--- src/rtl/canny_pkg.sv ---
// canny_pkg: shared defaults, pixel class and FSM state encodings for the Canny pipeline
package canny_pkg;
  localparam int BIT_LENGTH_DEF = 5;
  localparam int IMG_WIDTH_DEF = 960;
  localparam int IMG_HEIGHT_DEF = 720;
  typedef enum logic [1:0] {NONE = 2'd0, WEAK = 2'd1, STRONG = 2'd2} class_t;
  typedef enum logic [2:0] {IDLE, FILL, RUN, FLUSH, DONE} state_t;
endpackage

--- src/rtl/hyst_line_buffer.sv ---
// hyst_line_buffer: two W-deep circular rows of pixel classes; col = {two rows up, one row up, incoming}
module hyst_line_buffer
  import canny_pkg::*;
#(
  parameter int W = IMG_WIDTH_DEF
) (
  input  logic   clk,
  input  logic   reset,
  input  logic   shift,
  input  class_t din,
  output class_t col [3]
);
  localparam int PW = $clog2(W);
  class_t mem1 [W];
  class_t mem2 [W];
  logic [PW-1:0] ptr;
  assign col[0] = din;
  assign col[1] = mem1[ptr];
  assign col[2] = mem2[ptr];
  // contents are never reset: stale entries are masked by the border counters downstream
  always_ff @(posedge clk) begin
    if (shift) begin
      mem1[ptr] <= din;
      mem2[ptr] <= mem1[ptr];
    end
  end
  always_ff @(posedge clk or negedge reset) begin
    if (!reset) ptr <= '0;
    else if (shift) ptr <= (ptr == PW'(W - 1)) ? '0 : ptr + 1'b1;
  end
endmodule

--- src/rtl/hysteresis_thresh.sv ---
// hysteresis_thresh: double threshold + 8-neighbour hysteresis to a binary edge map.
// Define HYST_STATS_EN to build the per-frame edge counter behind edge_count.
module hysteresis_thresh
  import canny_pkg::*;
#(
  parameter int IMG_WIDTH = IMG_WIDTH_DEF,
  parameter int IMG_HEIGHT = IMG_HEIGHT_DEF,
  parameter int BIT_LENGTH = BIT_LENGTH_DEF
) (
  input  logic                  clk,
  input  logic                  reset,
  input  logic                  in_valid,
  input  logic [BIT_LENGTH-1:0] pixel_in,
  input  logic [BIT_LENGTH-1:0] th_low,
  input  logic [BIT_LENGTH-1:0] th_high,
  output logic                  out_valid,
  output logic [BIT_LENGTH-1:0] pixel_out,
  output logic                  frame_done,
  output logic [19:0]           edge_count
);
  localparam int W = IMG_WIDTH;
  localparam int H = IMG_HEIGHT;
  localparam int N = W * H;
  localparam int IW = $clog2(N + 1);
  localparam int CW = $clog2(W);
  localparam int RW = $clog2(H);
  state_t state;
  logic [IW-1:0] idx;
  logic [CW-1:0] cc;
  logic [RW-1:0] cr;
  logic [BIT_LENGTH-1:0] tl, th, lo, hi;
  class_t c_in, col [3], wl [3], wc [3];
  logic accept, flush, adv, emit, last, lt, rt, up_ok, dn_ok, nb, edge_px;
  // window columns: wl = left, wc = center, col = right (entering); row 0 below, 1 center, 2 above
  always_comb begin
    accept = in_valid && (state == IDLE || state == FILL || state == RUN);
    flush = state == FLUSH;
    adv = accept || flush;
    emit = (state == RUN && in_valid) || flush;
    lo = state == IDLE ? th_low : tl;
    hi = state == IDLE ? th_high : th;
    c_in = flush ? NONE : pixel_in >= hi ? STRONG : pixel_in >= lo ? WEAK : NONE;
    lt = cc != '0;
    rt = cc != CW'(W - 1);
    up_ok = cr != '0;
    dn_ok = cr != RW'(H - 1);
    last = !rt && !dn_ok;
    nb = (up_ok && (wc[2] == STRONG || lt && wl[2] == STRONG || rt && col[2] == STRONG))
      || (lt && wl[1] == STRONG) || (rt && col[1] == STRONG)
      || (dn_ok && (wc[0] == STRONG || lt && wl[0] == STRONG || rt && col[0] == STRONG));
    edge_px = wc[1] == STRONG || (wc[1] == WEAK && nb);
  end
  hyst_line_buffer #(.W(W)) u_lb (
    .clk(clk),
    .reset(reset),
    .shift(adv),
    .din(c_in),
    .col(col)
  );
  always_ff @(posedge clk or negedge reset) begin
    if (!reset) begin
      wl <= '{default: NONE};
      wc <= '{default: NONE};
    end else if (adv) begin
      wl <= wc;
      wc <= col;
    end
  end
  always_ff @(posedge clk or negedge reset) begin
    if (!reset) begin
      state <= IDLE;
      idx <= '0;
      cc <= '0;
      cr <= '0;
      tl <= '0;
      th <= '0;
      out_valid <= 1'b0;
      pixel_out <= '0;
      frame_done <= 1'b0;
    end else begin
      out_valid <= emit;
      pixel_out <= {BIT_LENGTH{emit && edge_px}};
      frame_done <= emit && last;
      if (emit) begin
        cc <= rt ? cc + 1'b1 : '0;
        cr <= last ? '0 : rt ? cr : cr + 1'b1;
      end
      case (state)
        IDLE: if (in_valid) begin
          state <= FILL;
          idx <= IW'(1);
          tl <= th_low;
          th <= th_high;
        end
        FILL: if (in_valid) begin
          idx <= idx + 1'b1;
          if (idx == IW'(W)) state <= RUN;
        end
        RUN: if (in_valid) begin
          idx <= idx == IW'(N - 1) ? '0 : idx + 1'b1;
          if (idx == IW'(N - 1)) state <= FLUSH;
        end
        FLUSH: begin
          idx <= idx == IW'(W) ? '0 : idx + 1'b1;
          if (idx == IW'(W)) state <= DONE;
        end
        default: state <= IDLE;
      endcase
    end
  end
`ifdef HYST_STATS_EN
  logic [19:0] ecnt;
  always_ff @(posedge clk or negedge reset) begin
    if (!reset) begin
      ecnt <= '0;
      edge_count <= '0;
    end else if (emit) begin
      ecnt <= last ? '0 : ecnt + 20'(edge_px);
      if (last) edge_count <= ecnt + 20'(edge_px);
    end
  end
`else
  assign edge_count = '0;
`endif
endmodule
--- config.mk ---
export PLATFORM = ihp-sg13g2
export DESIGN_NAME = hysteresis_thresh
export DESIGN_NICKNAME = d
export VERILOG_FILES = /design/src/rtl/canny_pkg.sv /design/src/rtl/hyst_line_buffer.sv /design/src/rtl/hysteresis_thresh.sv
export SDC_FILE = /design/constraint.sdc
export NUM_CORES = 2
export LEC_CHECK = 0
export ABC_AREA = 1
export CAP_MARGIN = 40
export CORE_UTILIZATION = 45
export DETAILED_ROUTE_END_ITERATION = 6
export DONT_BUFFER_PORTS = 1
export PLACE_DENSITY = 0.69
export SLEW_MARGIN = 20
export SYNTH_ARGS = -nofsm -noshare
export SYNTH_HDL_FRONTEND = slang
export SYNTH_SLANG_ARGS = --single-unit
--- constraint.sdc ---
create_clock -name clk -period 2.4 [get_ports clk]
set_clock_uncertainty 0.2 [all_clocks]
set_input_delay 0.72 -clock clk [delete_from_list [all_inputs] [get_ports clk]]
set_output_delay 0.72 -clock clk [all_outputs]
set_load 0.02 [all_outputs]
==> load_flow_metrics.sql <==
INSERT INTO impl_metrics (metric_group, metric, value, unit) VALUES
('setup_path', 'worst_ep_required_time', '2.63', 'ns'),
('global_route', 'grt_start_max_net_pins', '44', ''),
('global_route', 'grt.total_usage', '12.5', '%'),
('floorplan', 'die_height', '958', 'um'),
('timing', 'timing.final.max_slew_violations', '0', ''),
('detailed_routing', 'via_per_inst', '5.87', ''),
('clocking', 'numCtsBuffers', '688', ''),
('place', 'port_buffers', '0', ''),
('timing', 'worst_pin_slew', '0.592', 'ns'),
('timing', 'timing.final.crit_period', '3.13', 'ns'),
('global_route', 'grt_first_pass_wirelength', '1330000', 'um'),
('timing', 'final_critical_path_setup_slack', '-0.726', 'ns'),
('floorplan', 'tap-cell-count', '0', ''),
('synth', 'proportion_of_synthesized_chip_area_in_sequential_cells', '50.1', '%'),
('timing', 'drv_fanout', '5', ''),
('floorplan', 'ioPinCount', '45', ''),
('detailed_routing', 'route.detailed.drc', '0', ''),
('timing', 'max_clock_freq', '320', 'MHz'),
('detailed_routing', 'metal4RoutedLength', '53600', 'um'),
('timing', 'maxSlewHeadroom', '76.4', '%'),
('power_and_ir_drop', 'p_total', '260000', 'uW'),
('timing', 'unrepaired_setup_endpoints_after_global_routing', 'true', ''),
('synth', 'postSynthRegisterBits', '3918', ''),
('power_and_ir_drop', 'power.ir.vdd_worst', '0.0479', 'V'),
('global_route', 'grt-ovfl-total', '0', ''),
('outcome', 'violations', 'max-fanout violations, negative setup slack', ''),
('min_path', 'min-delay-path-class', 'reg2reg', ''),
('layout', 'area_growth_from_synthesis_to_layout', '19.8', '%'),
('layout', 'layoutNonFillerInstCount', '28968', ''),
('floorplan', 'coreArea', '0.847', 'mm2'),
('synth', 'syn_avg_cell_area', '17.0', 'um2'),
('place', 'dpl.cell_count', '28140', ''),
('timing', 'hold_slack', '0.0936', 'ns'),
('synth', 'synth_compound_gate_area_share', '14.6', '%'),
('global_route', 'first_global_vias', '166268', ''),
('detailed_routing', 'via_count', '170108', ''),
('detailed_routing', 'routed_wire_length_per_instance', '31.8', 'um'),
('layout', 'drive_gt1_share', '18.4', '%'),
('detailed_routing', 'dr_wl_metal3', '415000', 'um'),
('floorplan', 'initial_utilization', '45.3', '%'),
('clocking', 'htree_levels', '7', ''),
('detailed_routing', 'drtAntennaViolNets', '0', ''),
('setup_path', 'timing_worst_setup_path_type', 'reg2reg', ''),
('flow_run', 'maxCapViolations', '0', ''),
('outcome', 'outcome', 'complete, but fails checks', ''),
('layout', 'total_nets_final', '28961', ''),
('clocking', 'cts_tree', 'built', ''),
('clocking', 'clkTransAtPathRegs', '0.03', 'ns'),
('floorplan', 'core.rowCount', '243', ''),
('power_and_ir_drop', 'power.static_leakage', '28.0', 'uW'),
('synth', 'yosys-mux-area-fraction', '0.0237', '%'),
('setup_path', 'timing.critical_path.slowest_stage_cell', 'nand3_1', ''),
('layout', 'design_area', '0.459', 'mm2'),
('timing', 'setup-violations-final', '2207', ''),
('floorplan', 'die_area', '0.918', 'mm2'),
('timing', 'finalHoldViolCount', '0', ''),
('synth', 'yosysUniqueCellTypes', '38', ''),
('setup_path', 'critPathCaptureType', 'flip-flop', ''),
('detailed_routing', 'drt_pre_antenna_iters', '5', ''),
('global_route', 'grt_antenna_before_repair', '14', ''),
('layout', 'fill_cells', '45236', ''),
('detailed_routing', 'final_wirelength', '920000', 'um'),
('power_and_ir_drop', 'pwr_density_cell', '566', 'mW/mm2'),
('layout', 'multi_input_area', '0.137', 'mm2'),
('synth', 'post_synth_and_or_nand_nor_area_fraction', '20.8', '%'),
('synth', 'synth_area', '0.383', 'mm2'),
('setup_path', 'worstPathArrival', '3.35', 'ns'),
('setup_path', 'critical_path_max_stage_delay', '0.22', 'ns'),
('setup_path', 'startpoint_type', 'flip-flop', ''),
('place', 'dpl.hpwl', '699000', 'um'),
('synth', 'largest_family_of_logic_cells_by_synthesized_area', 'simple AND/OR/NAND/NOR gates', '');
-- registers in the layout (all words and copies together), names as in the netlist --
register	cells
idx	20
th	5
u_lb.mem1	1920
cr	10
pixel_out	1
wc	6
out_valid	1
state	3
frame_done	1
wl	6
cc	10
tl	5
u_lb.mem2	1920
u_lb.ptr	10
-- final timing paths --
check,end,slack (ns),cells after the start,startpoint
worst max-delay path,u_lb.mem2[892][0],-0.73,28,u_lb.ptr[1]
worst max register to register,u_lb.mem2[892][0],-0.73,28,u_lb.ptr[1]
worst min register to register,u_lb.mem2[767][0],0.09,2,u_lb.mem2[767][0]
worst min-delay path,u_lb.mem2[767][0],0.09,2,u_lb.mem2[767][0]
min in group asynchronous,tl[4],0.44,1,reset
max in group asynchronous,cc[6],0.65,4,reset
-- power breakdown --
group	total, uW	internal, uW	switching, uW
clock network	64500	43000	21500
logic	96400	44600	51700
registers	99400	96700	2690
total	260000	184000	75900
-- final cells by class --
class                      count  area share (%)
sequential                  3918            41.8
multi-input combinational  15846            29.9
timing repair buffer        4132            14.6
clock buffer                 709            7.00
tie                         3860            6.10
inverter                     497           0.625
clock inverter                 3         0.00632
antenna                        3         0.00355
-- synthesized netlist by cell type (all sizes together) --
master | count | share of area (%)
xor2 | 3 | 0.011
a21o | 1 | 0.0033
tielo | 1 | 0.0019
o21ai | 355 | 0.84
inv | 497 | 0.74
nand3 | 68 | 0.16
nand2b | 2 | 0.0047
nand4 | 3 | 0.0085
and3 | 4 | 0.013
nor3 | 55 | 0.14
nand2 | 2901 | 5.6
buf | 2236 | 14
nand3b | 2 | 0.0066
tiehi | 1 | 0.0019
mux2 | 5 | 0.024
nor2 | 6214 | 12
xnor2 | 7 | 0.026
dfrbpq | 3918 | 50
a21oi | 4525 | 12
a22oi | 490 | 1.4
nor2b | 1196 | 2.9
a221oi | 2 | 0.0076
nor4 | 12 | 0.040
and2 | 1 | 0.0024
-- routing by layer --
metal | part of all wire (%) | global-route usage, % | vias to the layer above
Metal1 | - | - | 84611
Metal2 | 49 | 29.3 | 79953
Metal5 | 0.15 | 0.0251 | -
Metal3 | 45 | 20.6 | 5434
Metal4 | 5.8 | 0.807 | 110
-- worst max-delay path: cells and delay by family, from the launching register on --
family	cells	cell delay [ns]
flops	1	0.21
simple gates	13	1.15
buf+inv	13	1.23
compound gates	2	0.14
-- metrics by stage --
step                worst slack [ns]  TNS [ns]
floorplan                      0.196         0
global placement               -1.23  -2046.90
detailed placement             -1.38  -2211.23
CTS                           -0.794  -1311.82
global route                  -0.952  -1820.44
finish                        -0.726  -1178.72
-- placed cells by master (no fill, tap or decap), types with 47 or more instances in the layout --
cell | netlist | layout
nand2_2 | 120 | 193
nor3_1 | 49 | 47
buf_4 | 251 | 549
dfrbpq_1 | 3918 | 3916
nor2b_2 | 52 | 53
a21oi_2 | 1191 | 1340
a22oi_1 | 490 | 490
nand3_1 | 68 | 68
tiehi | 1 | 3840
o21ai_1 | 355 | 355
nor2_2 | 192 | 235
buf_1 | 104 | 1359
buf_2 | 585 | 746
a21oi_1 | 3334 | 3185
nor2b_1 | 1144 | 1143
nor2_1 | 6022 | 5979
nand2_1 | 2781 | 2708
buf_8 | 733 | 1114
buf_16 | 563 | 1059
inv_1 | 468 | 468
-- what timing repair did --
action | in CTS | in global routing
setup endpoints to repair | 2516 | 3776
cloned | 0 | 0
pin swaps | 50 | 37
hold buffers | 14 | 0
hold endpoints to repair | 31 | 0
resized for setup | 591 | 84
setup buffers | 90 | 8
-- cell families (layout without fill, tap and decap cells) --
family                    Yosys count  in the layout
AOI/OAI and AO/OA                5373           5373
buffers and inverters            2733           5341
other                               2           3863
muxes                               5              5
xor gates and xnor gates           10             10
DFF                              3918           3918
and+or+nand+nor                 10458          10458
Power figures use the tool's default switching activity.
